## src/rtl/accel_req_queue_pkg.sv

```systemverilog
// Shared accelerator types: request entry, id width, helpers.
// Used by accel_req_queue and accel_req_fifo_mem.
package accel_req_queue_pkg;

  localparam int TRANS_ID_BITS = 3;
  localparam int ACC_XLEN      = 64;

  typedef struct packed {
    logic [31:0]              instr;
    logic [ACC_XLEN-1:0]      rs1;
    logic [ACC_XLEN-1:0]      rs2;
    logic [TRANS_ID_BITS-1:0] trans_id;
  } accel_req_entry_t;

  function automatic logic [31:0] sat_add32(
    input logic [31:0] a,
    input logic [31:0] b
  );
    logic [32:0] s;
    s = {1'b0, a} + {1'b0, b};
    return s[32] ? 32'hFFFF_FFFF : s[31:0];
  endfunction

endpackage

```

## src/rtl/accel_req_fifo_mem.sv

```systemverilog
// Register-file storage for the accelerator request queue.
// One write port, one asynchronous read port.
module accel_req_fifo_mem
  import accel_req_queue_pkg::*;
#(
  parameter int DEPTH = 4,
  parameter int AW    = $clog2(DEPTH)
) (
  input  logic             clk_i,
  input  logic             rst_ni,
  input  logic             we_i,
  input  logic [AW-1:0]    waddr_i,
  input  accel_req_entry_t wdata_i,
  input  logic [AW-1:0]    raddr_i,
  output accel_req_entry_t rdata_o
);

  accel_req_entry_t r_mem [DEPTH];

  always_ff @(posedge clk_i or negedge rst_ni) begin
    if (!rst_ni) begin
      for (int i = 0; i < DEPTH; i++) r_mem[i] <= '0;
    end else if (we_i) begin
      r_mem[waddr_i] <= wdata_i;
    end
  end

  assign rdata_o = r_mem[raddr_i];

endmodule

```

## src/rtl/accel_req_queue.sv

```systemverilog
// Speculative request queue in front of a vector accelerator.
// Optional stats counters: define ACCEL_REQ_QUEUE_STATS_EN.
module accel_req_queue
  import accel_req_queue_pkg::*;
#(
  parameter int DEPTH           = 4,
  parameter int XLEN            = 64,
  parameter int MAX_OUTSTANDING = 7
) (
  input  logic                     clk_i,
  input  logic                     rst_ni,
  input  logic                     issue_valid_i,
  output logic                     issue_ready_o,
  input  logic [31:0]              issue_instr_i,
  input  logic [XLEN-1:0]          issue_rs1_i,
  input  logic [XLEN-1:0]          issue_rs2_i,
  input  logic [TRANS_ID_BITS-1:0] issue_trans_id_i,
  input  logic                     commit_i,
  input  logic                     flush_i,
  output logic                     acc_req_valid_o,
  input  logic                     acc_req_ready_i,
  output logic [31:0]              acc_req_instr_o,
  output logic [XLEN-1:0]          acc_req_rs1_o,
  output logic [XLEN-1:0]          acc_req_rs2_o,
  output logic [TRANS_ID_BITS-1:0] acc_req_trans_id_o,
  input  logic                     acc_resp_valid_i,
  input  logic [XLEN-1:0]          acc_resp_result_i,
  input  logic [TRANS_ID_BITS-1:0] acc_resp_trans_id_i,
  output logic                     wb_valid_o,
  output logic [XLEN-1:0]          wb_result_o,
  output logic [TRANS_ID_BITS-1:0] wb_trans_id_o,
  output logic                     busy_o
`ifdef ACCEL_REQ_QUEUE_STATS_EN
  ,
  output logic [31:0]              stat_full_cycles_o,
  output logic [31:0]              stat_backpressure_cycles_o,
  output logic [31:0]              stat_flushed_o
`endif
);

  localparam int AW = $clog2(DEPTH);
  localparam int PW = AW + 1;
  localparam int OW = $clog2(MAX_OUTSTANDING + 1);

  logic [PW-1:0]   r_rd_ptr;
  logic [PW-1:0]   r_cm_ptr;
  logic [PW-1:0]   r_wr_ptr;
  logic [OW-1:0]   r_outstanding;
  logic            r_wb_valid;
  logic [XLEN-1:0] r_wb_result;
  logic [TRANS_ID_BITS-1:0] r_wb_id;

  logic             w_full;
  logic             w_push;
  logic             w_commit;
  logic             w_send;
  logic [PW-1:0]    w_cm_next;
  accel_req_entry_t w_wdata;
  accel_req_entry_t w_head;

  // Full depends only on registered pointers: no ready path from a pop.
  assign w_full    = (r_wr_ptr - r_rd_ptr) == PW'(DEPTH);
  assign w_push    = issue_valid_i & ~w_full & ~flush_i;
  assign w_commit  = commit_i & ((r_cm_ptr != r_wr_ptr) | w_push);
  assign w_cm_next = r_cm_ptr + PW'(w_commit);
  assign w_send    = acc_req_valid_o & acc_req_ready_i;

  assign issue_ready_o   = ~w_full;
  assign acc_req_valid_o = (r_rd_ptr != r_cm_ptr)
                         & (r_outstanding < OW'(MAX_OUTSTANDING));
  assign busy_o = (r_rd_ptr != r_wr_ptr) | (r_outstanding != '0);

  always_comb begin
    w_wdata          = '0;
    w_wdata.instr    = issue_instr_i;
    w_wdata.rs1      = ACC_XLEN'(issue_rs1_i);
    w_wdata.rs2      = ACC_XLEN'(issue_rs2_i);
    w_wdata.trans_id = issue_trans_id_i;
  end

  accel_req_fifo_mem #(.DEPTH(DEPTH)) u_mem (
    .clk_i   (clk_i),
    .rst_ni  (rst_ni),
    .we_i    (w_push),
    .waddr_i (r_wr_ptr[AW-1:0]),
    .wdata_i (w_wdata),
    .raddr_i (r_rd_ptr[AW-1:0]),
    .rdata_o (w_head)
  );

  assign acc_req_instr_o    = acc_req_valid_o ? w_head.instr : '0;
  assign acc_req_rs1_o      = acc_req_valid_o ? w_head.rs1[XLEN-1:0] : '0;
  assign acc_req_rs2_o      = acc_req_valid_o ? w_head.rs2[XLEN-1:0] : '0;
  assign acc_req_trans_id_o = acc_req_valid_o ? w_head.trans_id : '0;

  always_ff @(posedge clk_i or negedge rst_ni) begin
    if (!rst_ni) begin
      r_rd_ptr <= '0;
      r_cm_ptr <= '0;
      r_wr_ptr <= '0;
    end else begin
      r_rd_ptr <= r_rd_ptr + PW'(w_send);
      r_cm_ptr <= w_cm_next;
      r_wr_ptr <= flush_i ? w_cm_next : r_wr_ptr + PW'(w_push);
    end
  end

  always_ff @(posedge clk_i or negedge rst_ni) begin
    if (!rst_ni) begin
      r_outstanding <= '0;
    end else if (w_send & ~acc_resp_valid_i) begin
      r_outstanding <= r_outstanding + 1'b1;
    end else if (~w_send & acc_resp_valid_i & (r_outstanding != '0)) begin
      r_outstanding <= r_outstanding - 1'b1;
    end
  end

  always_ff @(posedge clk_i or negedge rst_ni) begin
    if (!rst_ni) begin
      r_wb_valid  <= 1'b0;
      r_wb_result <= '0;
      r_wb_id     <= '0;
    end else begin
      r_wb_valid <= acc_resp_valid_i;
      if (acc_resp_valid_i) begin
        r_wb_result <= acc_resp_result_i;
        r_wb_id     <= acc_resp_trans_id_i;
      end
    end
  end

  assign wb_valid_o    = r_wb_valid;
  assign wb_result_o   = r_wb_result;
  assign wb_trans_id_o = r_wb_id;

  a_resp_has_outstanding: assert property (
    @(posedge clk_i) disable iff (!rst_ni)
    acc_resp_valid_i |-> (r_outstanding != '0)
  );

`ifdef ACCEL_REQ_QUEUE_STATS_EN
  logic [31:0] r_stat_full;
  logic [31:0] r_stat_bp;
  logic [31:0] r_stat_flushed;
  logic [PW-1:0] w_dropped;

  assign w_dropped = flush_i ? (r_wr_ptr - w_cm_next) : '0;

  always_ff @(posedge clk_i or negedge rst_ni) begin
    if (!rst_ni) begin
      r_stat_full    <= '0;
      r_stat_bp      <= '0;
      r_stat_flushed <= '0;
    end else begin
      r_stat_full    <= sat_add32(r_stat_full, 32'(w_full));
      r_stat_bp      <= sat_add32(r_stat_bp,
                          32'(acc_req_valid_o & ~acc_req_ready_i));
      r_stat_flushed <= sat_add32(r_stat_flushed, 32'(w_dropped));
    end
  end

  assign stat_full_cycles_o         = r_stat_full;
  assign stat_backpressure_cycles_o = r_stat_bp;
  assign stat_flushed_o             = r_stat_flushed;
`endif

endmodule
```

## config.mk

```make
export PLATFORM = asap7
export DESIGN_NAME = accel_req_queue
export DESIGN_NICKNAME = d
export VERILOG_FILES = /design/src/rtl/accel_req_queue_pkg.sv /design/src/rtl/accel_req_fifo_mem.sv /design/src/rtl/accel_req_queue.sv
export SDC_FILE = /design/constraint.sdc
export NUM_CORES = 1
export LEC_CHECK = 0
export ABC_AREA = 1
export BUFFER_PORTS_ARGS = -buffer_cell BUFx2_ASAP7_75t_R
export CAP_MARGIN = 20
export CORE_ASPECT_RATIO = 0.9
export CORE_UTILIZATION = 45
export CORNER = BC
export CTS_CLUSTER_DIAMETER = 15
export DETAILED_ROUTE_END_ITERATION = 7
export PLACE_DENSITY = 0.76
export SLEW_MARGIN = 10
export SYNTH_ARGS = -nofsm -noshare
export SYNTH_HDL_FRONTEND = slang
export SYNTH_SLANG_ARGS = --single-unit
```

## constraint.sdc

```tcl
# times in ps, capacitances in fF
create_clock -name clk_i -period 697 [get_ports clk_i]
set_clock_uncertainty 20 [all_clocks]
set_input_delay 139.4 -clock clk_i [delete_from_list [all_inputs] [get_ports clk_i]]
set_output_delay 139.4 -clock clk_i [all_outputs]
set_load 3 [all_outputs]
```

==> Word-level counts from Yosys, hierarchy flattened <==
Cells that the tools add are included.
{ "totals": {"ff_bits": 732, "inputBits": 237, "output_inout_bits": 234} }
{ "classes": {"addsub": 6, "order_cmp": 4, "n_eq_ne": 4, "mux": 13, "bitwise_logic": 16, "reduce_logical": 3} }
{ "op_table": {"columns": ["operator", "count"], "rows": [
  ["$bwmux W652", 1],
  ["$mux W163", 3],
  ["$bmux W163 S2", 1],
  ["$demux W163 S2", 1],
  ["$mux W64", 2],
  ["$mux W32", 1],
  ["$mux W3", 4],
  ["$add A3 B1 Y3", 3],
  ["$ne A3 B3 Y1", 3],
  ["$and A1 B1 Y1", 8],
  ["$ge A3 B3 Y1 const B", 2],
  ["$not A2 Y3", 2],
  ["$not A1 Y1", 4],
  ["$add A3 B1 Y3 const B", 1],
  ["$eq A3 B3 Y1 const B", 1],
  ["$lt A3 B1 Y1 const B", 1],
  ["$lt A3 B3 Y1 const B", 1],
  ["$reduce_bool A3 Y1", 1],
  ["$sub A3 B1 Y3 const B", 1],
  ["$sub A3 B3 Y3", 1],
  ["$or A1 B1 Y1", 2],
  ["$reduce_bool A2 Y1", 1],
  ["$logic_and A1 B1 Y1", 1]
]} }

==> Depth between registers and ports, before layout <==
Gate-level depths: netlist of run 1.
{ "logic_depth": {"word_depth": 9, "ltp_mapped": 9, "depth_no_buf": 8} }

==> Modules after synthesis <==
From an unflattened synthesis of run 1, not the netlist that was laid out.
{ "hier_totals": {"hier_cells": 5164, "area_unflattened_um2": 688.599} }
{ "modules_own_cells": {"columns": ["module", "n_inst", "cells_per_inst", "area_each_um2", "seq_area_each_um2"], "rows": [
  ["accel_req_fifo_mem", 1, 4610, 619.402, 247.160],
  ["accel_req_queue", 1, 554, 69.197, 30.326]
]} }

==> Worst setup path after synthesis of run 1 <==
Ideal clock, no wire load.
{ "synth_path": {"path_kind": "flip-flop to output port", "from": "register r_rd_ptr[0]", "to": "output acc_req_rs2_o[56]", "arrival_time_ps": 177.8, "required_ps": 537.6, "slack_ps": 359.8, "stages_incl_launch_ff": 7, "n_path_buf": 2, "cell_sequence": "DFFASRHQNx1 -> XOR2x2 -> NOR2x1 -> AOI21x1 -> BUFx2 -> BUFx2 -> OA21x2"} }
{ "synth_via": {"word_cells_on_any_way": 7, "cone_classes": "1 x eq/ne; 4 x mux; 2 x bitwise"} }
{ "synth_rtl": {"columns": ["item", "line_no", "rtl"], "rows": [
  ["from (decl)", "accel_req_queue.sv:45", "logic [PW-1:0] r_rd_ptr;"],
  ["from (signal assigned)", "accel_req_queue.sv:102", "r_rd_ptr <= r_rd_ptr + PW'(w_send);"],
  ["$ne A3 B3 Y1", "accel_req_queue.sv:69", "assign acc_req_valid_o = (r_rd_ptr != r_cm_ptr)"],
  ["$and A1 B1 Y1", "accel_req_queue.sv:70", "& (r_outstanding < OW'(MAX_OUTSTANDING));"],
  ["via acc_req_valid_o", "accel_req_queue.sv:20", "output logic acc_req_valid_o,"],
  ["$mux W64", "accel_req_queue.sv:93", "assign acc_req_rs2_o = acc_req_valid_o ? w_head.rs2[XLEN-1:0] : '0;"],
  ["to (decl)", "accel_req_queue.sv:24", "output logic [XLEN-1:0] acc_req_rs2_o,"]
]} }
The timed path passes the listed nets, and every way through them passes these cells. The select of a mux whose other input is x is not followed.

==> Final worst setup path of run 1 <==
{ "layout_path": {"from": "register r_rd_ptr[0]", "to": "output acc_req_instr_o[20]"} }
{ "layout_via": {"elab_chain_cells": 5, "word_cells_on_any_way": 7, "cone_classes": "1 x eq/ne; 4 x mux; 2 x bitwise"} }
{ "layout_lines": {"columns": ["item", "line_no", "rtl"], "rows": [
  ["$not A2 Y3 (implied by the code)", "accel_req_fifo_mem.sv:28", "assign rdata_o = r_mem[raddr_i];"],
  ["$bmux W163 S2", "accel_req_fifo_mem.sv:28", null],
  ["$mux W163 (implied by the code) (2 in a row)", "accel_req_fifo_mem.sv:28", null],
  ["$mux W32 *", "accel_req_queue.sv:91", "assign acc_req_instr_o = acc_req_valid_o ? w_head.instr : '0;"],
  ["to (decl)", "accel_req_queue.sv:22", "output logic [31:0] acc_req_instr_o,"]
]} }
Every way passes the cells marked *; elsewhere a longest branch is shown, timed or not. The select of a mux whose other input is x is not followed.

==> flow_summary.yaml, run 1 <==
yosys:
  syn_avg_cell_area_um2: 0.133
  synthTopCellsByCount: "INVx1 (900), OA21x2 (815), DFFASRHQNx1 (732), NOR2x1 (724), AO21x1 (626)"
  yosys_most_used_dff: "DFFASRHQNx1"
  synth_top_area_share_pct: 49.5
  yosys.cell_types.count: 28
  yosys_warnings: 1
  synth-seq-area-share_pct: 49.5
  syn_inst: 4229
  syn_area_um2: 561
  synth.area.top_cells: "DFFASRHQNx1 (49%), OA21x2 (15%), NOR2x1 (11%)"
  async_flop_share_pct: 100
  ys_seq_elements: 732
  yosysTopAreaCell: "DFFASRHQNx1"
  yosysMostFrequentCell: "INVx1"
finish:
  multiInputGateArea_um2: 217
  area_growth_pct: 13.4
  seqCellArea_um2: 277
  antennaDiodeCount: 0
  drive_above_1_share_pct: 29.5
  fillerInstances: 6310
  num-nets-final: 5508
power:
  ir_worst_vdd_v: 0.00877
  p_leak_nw: 274
  power_per_cell_area_nw_per_um2: 13800
worst_hold_path:
  hold_depth: 1
  hp-start: "r_outstanding[2]"
  hold_class: "reg -> reg"
  holdPathEnd: "r_outstanding[2]"
clocking:
  cts-resized-gates: 0
  root_buffer: "BUFx8"
  cts_tree: "done"
  cts_buffers: 40
  cts_hold_buf: 0
  clk_pin_slew_ps: 14
  post-cts-setup-buffer-count: 0
  clk_latency_ps: 75
  cts_max_level: 2
  max-clock-path-buffers: 3
  clock-sinks: 732
worst_setup_path:
  reg2reg_setup_slack_ps: 198
  timing.rr.start: "r_rd_ptr[0]"
  path_cells: "BUFx3 > BUFx6f > OA21x2 > OA21x2 > OA21x2 > BUFx2"
  path_class: "reg -> out"
  max_stage_delay_ps: 95
  end_kind: "primary output"
  rr_endpoint: "u_mem.r_mem[233]"
  crit_buf_inv: 3
  crit_family: "buffers and inverters"
  cp_slowest_cell: "DFFASRHQNx1"
  rr_worst_depth: 8
  path_common_cell: "OA21x2"
  arrival_ps: 464
  path_max_fanout: 110
  startpoint_type: "flop"
  critPathRequiredTime_ps: 538
flow_run:
  cap_violations: 0
floorplan:
  core-area_um2: 1230
  dieArea_um2: 1390
  die_y_um: 35.5
  io_pins: 471
  initial_utilization_pct: 45.5
  die_w_um: 39.2
  num_rows: 123
grt:
  grt_max_degree: 113
  grt_pass1_vias: 35428
  gr-usage-all-layers_pct: 10.8
  grt_pass1_wl_mm: 19.5
  grt-ovfl-total: 0
timing:
  fmaxAchievable_mhz: 1600
  fin_tns_setup_ps: 0
  slew_headroom_pct: 13.4
  setup_violations: 0
  tightest_slew_ps: 277
  rsz0062_at_grt: "no"
  min_period_ps: 623
  timing.final.crit_share_pct: 89.4
  hold_viol_final: 0
  holdWs_ps: 20.9
  drv_slew: 0
place:
  hpwl_mm: 8.59
  io_buffer_count: 470
  gp_congestion: 0.571
status:
  status: "complete, no violations"
detailed_routing:
  wl_per_cell_um: 2.28
  drc: 0
  wl_mm: 12.8
  dr.pass1.iters: 4
  drtIter0Drc: 1155
  final_antenna_net_count: 0
  vias: 39416
  vias_per_cell: 7.03
state kept, by name, summed over array words and instances (netlist names):
register	flops
r_cm_ptr	3
wb_trans_id_o	3
r_outstanding	3
r_rd_ptr	3
wb_result_o	64
r_wr_ptr	3
u_mem.r_mem	652
wb_valid_o	1
worst register-to-register path, stage by stage, from the launching register on:
cell and delay [ps]:
DFFASRHQNx1 95, BUFx3 60, XNOR2x1 42, NAND2x2 14, OAI21x1 20, OR3x4 80, BUFx6f 99, NOR2x1 40
AO21x1 14
metrics by stage:
| stage | util [%] | cell area [um2] | setup slack [ps] | power, mW | instances |
|---|---|---|---|---|---|
| floorplan | - | 593 | 360 | 6.66 | 4960 |
| global placement | 50.1 | 618 | 159 | 7.63 | 5531 |
| detailed placement | 50.2 | 619 | 184 | 7.64 | 5534 |
| CTS | 51.5 | 635 | 101 | 8.80 | 5603 |
| global route | 51.6 | 636 | 71.1 | 9.09 | 5606 |
| finish | 51.6 | 636 | 73.7 | 8.81 | 5606 |
cells by family after synthesis:
kind of cell,count (synthesis),share of synthesized area [%]
other,1,0.00780
xor gates and xnor gates,16,0.463
DFF,732,49.5
buffers and inverters,1185,11.8
and+or+nand+nor,746,11.7
AOI/OAI and AO/OA,1549,26.6
how the worst max path moves through the flow:
stage                     start                  end  cells after the start
floorplan           r_rd_ptr[0]    acc_req_rs2_o[56]                      6
global placement    r_rd_ptr[0]    acc_req_rs1_o[13]                      6
detailed placement  r_rd_ptr[0]    acc_req_rs1_o[54]                      6
CTS                 r_rd_ptr[0]    acc_req_rs1_o[45]                      6
global route        r_rd_ptr[0]  acc_req_instr_o[20]                      6
finish              r_rd_ptr[0]  acc_req_instr_o[20]                      6
power breakdown:
group          leakage (nW)  internal (mW)  switching [mW]
clock                  15.2          0.601           0.565
combinational           176           2.52            2.47
sequential             82.7           2.43           0.226
area by class of cell:
class                      instances  area share, %
clock buffer                      60           2.34
clock inverter                     9          0.195
inverter                         900           6.20
multi-input combinational       2311           34.2
sequential                       732           43.6
tap                              308           1.41
tie                              732           5.03
timing repair buffer             554           7.03
layout by cell type (no fill, tap or decap), drive strengths merged:
cell type and n:
INV 907, OA21 815, DFFASRHQN 732, TIEHI 732, NOR2 725, AO21 722, BUF 614, XOR2 9
NAND2 8, XNOR2 7, OAI21 5, AOI21 5, AND2 4, AND3 3, OR4 2, OR3 2
CKINVDC 2, OR2 1, AO22 1, NAND3 1, AOI22 1
routing by layer:
metal  wire, um  vias up  global-route usage (%)
M1            -    14437                       -
M2         4240    21854                    24.5
M3         6420     2680                    22.8
M4         1600      435                    3.02
M5          523        6                    2.67
M6            0        4                       0
M7            0        -                       0
Power figures use the tool's default switching activity.
==> inputs of run 2 (changes only) <==
==> constraint.sdc (replaced) <==
# times in ps, capacitances in fF
create_clock -name clk_i -period 697 [get_ports clk_i]
set_clock_uncertainty 20 [all_clocks]
set_input_delay 34.85 -clock clk_i [delete_from_list [all_inputs] [get_ports clk_i]]
set_output_delay 34.85 -clock clk_i [all_outputs]
set_load 3 [all_outputs]
==> run 2 against run 1 <==
Net effect: routed wire length is 12% higher; sequential cell count unchanged; clock power increased by 4%; core utilization increased by 6.6 points; sequential power barely moved; register-to-register slack improved by 18 ps; worst setup slack improved by 92 ps; die area stayed put.
==> flow_summary.yaml, run 2 (same netlist as run 1, synthesis figures left out) <==
worst_setup_path:
  timing.rr.start: "r_rd_ptr[0]"
  rr_endpoint: "u_mem.r_mem[433]"
  path_max_fanout: 115
  rr_worst_depth: 10
  startpoint_type: "flop"
  arrival_ps: 476
  critPathRequiredTime_ps: 642
  reg2reg_setup_slack_ps: 217
  end_kind: "primary output"
  path_class: "reg -> out"
finish:
  mostFrequentLayoutCell: "BUFx2"
  utilization_pct: 58.2
  largest_reg_flops: 652
  num-nets-final: 6631
  area_growth_pct: 27.9
  drive_above_1_share_pct: 41.8
  regMostFlops: "u_mem.r_mem"
  fillerInstances: 5635
  mostFrequentLayoutCells: "BUFx2 (1625), INVx1 (898), OA21x2 (815)"
  antennaDiodeCount: 0
timing:
  fmaxAchievable_mhz: 1880
  timing.final.crit_share_pct: 76.2
  fin_tns_setup_ps: 0
  hold_viol_final: 0
  min_period_ps: 531
  rsz0062_at_grt: "no"
  slew_headroom_pct: 4.60
  setup_violations: 0
  drv_slew: 0
  tightest_slew_ps: 305
floorplan:
  die_y_um: 35.5
  die_w_um: 39.2
  io_pins: 471
  num_rows: 123
  dieArea_um2: 1390
  core-area_um2: 1230
  initial_utilization_pct: 45.5
clocking:
  cts_max_level: 2
  max-clock-path-buffers: 3
  clk_latency_ps: 80
  root_buffer: "BUFx8"
  clk_pin_slew_ps: 16
  cts_buffers: 40
  cts_tree: "done"
  clock-sinks: 732
grt:
  grt_max_degree: 134
  grt-ovfl-total: 0
  grt_pass1_vias: 41512
  grt_pass1_wl_mm: 22.0
  gr-usage-all-layers_pct: 12.1
detailed_routing:
  vias: 45620
  vias_per_cell: 6.77
  final_antenna_net_count: 0
  drc: 0
  drtIter0Drc: 1126
  dr.pass1.iters: 4
  wl_mm: 14.3
  m4_length_mm: 1.86
  wl_m2_mm: 4.47
  wl_m3_mm: 7.42
  wl_per_cell_um: 2.13
power:
  power_per_cell_area_nw_per_um2: 12600
  p_leak_nw: 323
  ir_worst_vdd_v: 0.00797
place:
  gp_congestion: 0.560
  io_buffer_count: 470
  hpwl_mm: 8.04
worst_hold_path:
  hold_class: "in -> async"
flow_run:
  cap_violations: 0
status:
  status: "complete, no violations"
run 2: cell types whose count changed in the layout (fill, tap and decap cells not counted), sizes merged:
cell and change:
INV +5, BUF +1123
run 2: worst max-delay path by stage:
stage                      from           endpoint  slack, ps  depth (start not counted)
floorplan           r_wr_ptr[0]   u_mem.r_mem[135]        449                          8
global placement    r_rd_ptr[0]   u_mem.r_mem[481]        251                          9
detailed placement  r_rd_ptr[0]   u_mem.r_mem[481]        249                          9
CTS                 r_rd_ptr[0]   u_mem.r_mem[410]        228                         10
global route        r_rd_ptr[0]  acc_req_rs2_o[63]        185                          6
finish              r_rd_ptr[0]  acc_req_rs2_o[63]        166                          6
run 2: stage by stage:
stage,power [mW],instance area [um2],instances,hold slack [ps],worst slack [ps]
after CTS,9.02,715,6699,-22.0,228
after detailed placement,7.64,616,5508,23.0,249
after floorplan,6.66,593,4960,-2.05,449
final,9.07,718,6734,0.317,166
after global routing,9.35,718,6734,0.891,185
after global placement,7.60,616,5505,21.0,251
run 2: timing repair:
action,in CTS,in global routing
hold buffers,1117,35
hold endpoints to repair,869,18
setup buffers,0,0
run 2: cell type report:
class                           count  area [um2]  area share (%)
Clock buffer                       60        15.4            2.15
Tap cell                          308        8.98            1.25
Tie cell                          732        32.0            4.46
Sequential cell                   732         277            38.7
Clock inverter                     14        1.88           0.262
Timing Repair Buffer             1677         125            17.4
Inverter                          900        39.4            5.49
Multi-Input combinational cell   2311         217            30.3
run 2: power breakdown:
group	switching, mW	internal (mW)
sequential	0.223	2.43
combinational	2.55	2.65
clock	0.589	0.633
run 2: critical path, stage by stage (launching register included):
cell and delay (ps):
DFFASRHQNx1 74, BUFx6f 44, BUFx3 84, OA21x2 35
OA21x2 13, OA21x2 19, BUFx2 19
run 2: layer usage:
layer / GRT usage (%) / vias up / part of all wire [%]
M7: 0.0238 / - / 0.021
M2: 26.8 / 24797 / 31
M3: 26.3 / 3623 / 52
M1: - / 16689 / -
M5: 3.04 / 6 / 4.1
M6: 0 / 2 / 0
M4: 2.65 / 503 / 13
==> inputs of run 3 (changes only) <==
--- a/config.mk
+++ b/config.mk
@@ -13,7 +13,7 @@
 export CORNER = BC
 export CTS_CLUSTER_DIAMETER = 15
 export DETAILED_ROUTE_END_ITERATION = 7
-export PLACE_DENSITY = 0.76
+export PLACE_DENSITY = 0.78
 export SLEW_MARGIN = 10
 export SYNTH_ARGS = -nofsm -noshare
 export SYNTH_HDL_FRONTEND = slang
==> constraint.sdc (replaced) <==
# times in ps, capacitances in fF
create_clock -name clk_i -period 470 [get_ports clk_i]
set_clock_uncertainty 20 [all_clocks]
set_input_delay 23.5 -clock clk_i [delete_from_list [all_inputs] [get_ports clk_i]]
set_output_delay 23.5 -clock clk_i [all_outputs]
set_load 3 [all_outputs]
==> run 3 against run 2 <==
Net effect: clock power rose by 48%; sequential power rose by 48%; count of clock-buffer cells in the layout rose by 2; critical path depth fell by 1; routed wire length rose by 10%; hold slack improved by 2.2 ps; combinational power rose by 54%; sequential share of layout area fell by 1.4 points; via count rose by 6.0%; the flow now finishes with violations (slew limit).
==> flow_summary.yaml, run 3 (same netlist as run 1, synthesis figures left out) <==
status:
  status: "finished with violations"
  violations: "slew limit"
power:
  pwr-share-seq_pct: 28.6
  netSwitchingPower_mw: 5.14
  switching_share_pct: 37.3
  ir_worst_vdd_v: 0.0104
  intPower_mw: 8.65
  pwr-share-comb_pct: 58.2
  power.share.clock_pct: 13.1
  p_leak_nw: 343
  power_mw: 13.8
  power_per_cell_area_nw_per_um2: 18500
worst_setup_path:
  crit_start: "r_rd_ptr[0]"
  crit_family: "compound AO/OA/AOI/OAI gates"
  crit_buf_inv: 2
  path_common_cell: "OA21x2"
  path_max_fanout: 117
  path_class: "reg -> out"
  arrival_ps: 401
  critPathRequiredTime_ps: 427
  cp_slowest_cell: "DFFASRHQNx1"
  timing.rr.start: "r_rd_ptr[0]"
  max_stage_delay_ps: 67
  end_kind: "primary output"
  startpoint_type: "flop"
  path_cells: "BUFx6f > OA21x2 > OA21x2 > OA21x2 > BUFx2"
finish:
  regMostFlops: "u_mem.r_mem"
  antennaDiodeCount: 0
  seqCellArea_um2: 277
  drive_above_1_share_pct: 44.9
  design_area_um2: 745
  multiInputGateArea_um2: 217
  mostFrequentLayoutCell: "BUFx2"
  num-nets-final: 6990
  mostFrequentLayoutCells: "BUFx2 (1943), INVx1 (898), OA21x2 (815)"
  fillerInstances: 5216
  layout.cells.non_filler: 7091
  area_growth_pct: 32.8
  largest_reg_flops: 652
clocking:
  cts_buffers: 40
  post-cts-setup-buffer-count: 0
  max-clock-path-buffers: 3
  cts_hold_buf: 1127
  clock-sinks: 732
  root_buffer: "BUFx8"
  clk_latency_ps: 74
  cts_max_level: 2
  cts_tree: "done"
  clk_pin_slew_ps: 17
place:
  gp_congestion: 0.578
  io_buffer_count: 470
  place_inst: 5545
  hpwl_mm: 8.62
  place_area_um2: 620
timing:
  fin_tns_setup_ps: 0
  rsz0062_at_grt: "no"
  hold_viol_final: 0
  drv_slew: 52
  min_period_ps: 445
  timing.final.crit_share_pct: 94.6
  fmaxAchievable_mhz: 2250
  tightest_slew_ps: 379
  slew_headroom_pct: -18.4
  setup_violations: 0
detailed_routing:
  drc: 0
  vias_per_cell: 6.82
  wl_per_cell_um: 2.23
  wl_mm: 15.8
  vias: 48368
  final_antenna_net_count: 0
  dr.pass1.iters: 4
  drtIter0Drc: 1378
floorplan:
  die_w_um: 39.2
  dieArea_um2: 1390
  num_rows: 123
  core-area_um2: 1230
  initial_utilization_pct: 45.5
  io_pins: 471
  die_y_um: 35.5
grt:
  grt_pass1_vias: 42322
  gr-usage-all-layers_pct: 12.3
  grt-ovfl-total: 0
  grt_max_degree: 142
  grt_pass1_wl_mm: 22.4
flow_run:
  cap_violations: 0
worst_hold_path:
  hold_class: "in -> async"
==> run 3: final timing paths <==
path                                        to  slack [ps]  cells past startpoint
hold / removal                u_mem.r_mem[637]           3                      6
max in group asynchronous     u_mem.r_mem[461]         272                      8
setup reg to reg              u_mem.r_mem[595]          81                      9
hold reg to reg               r_outstanding[2]          21                      1
min in group clk_i            u_mem.r_mem[415]           6                      8
setup / recovery           acc_req_instr_o[27]          25                      5
==> run 3: cell type report <==
| class | count | share of cell area [%] |
|---|---|---|
| flip-flops and latches | 732 | 37.2 |
| multi-input cells | 2311 | 29.2 |
| repair buffers | 2036 | 20.5 |
| inverters | 900 | 5.29 |
| tie cells | 732 | 4.30 |
| clock buffers | 62 | 2.14 |
| well taps | 308 | 1.21 |
| clock inverters | 10 | 0.147 |
==> run 3: power groups by stage <==
| stage | Sequential [mW] | Combinational [mW] | Clock [mW] |
|---|---|---|---|
| 4_1_cts | 3.94 | 7.80 | 1.81 |
| 3_5_place_dp | 3.99 | 7.33 | 0 |
| 2_1_floorplan | 3.95 | 5.93 | 0 |
| 6_report | 3.95 | 8.03 | 1.81 |
| 3_3_place_gp | 3.98 | 7.30 | 0 |
| 5_1_grt | 3.98 | 8.30 | 1.88 |
==> run 3: tightest hold or removal path: cells and delay by family <==
family                 cells  cell delay, ps
buffers and inverters      6              89
==> run 3: stage by stage <==
step	setup WS, ps	utilization (%)	hold slack (ps)
floorplan	222	-	-13.4
global placement	138	50.2	17.3
detailed placement	133	50.2	15.1
CTS	45.9	58.3	-47.4
global route	30.8	60.4	0.456
finish	25.5	60.4	2.55
==> run 3: layer usage <==
metal / track usage [%] / wire (um) / up-vias
M3: 26.9 / 8310 / 4449
M6: 0 / 1 / 8
M1: - / - / 17403
M4: 2.89 / 2180 / 655
M5: 2.93 / 710 / 8
M2: 27.4 / 4570 / 25845
M7: 0 / 13 / -
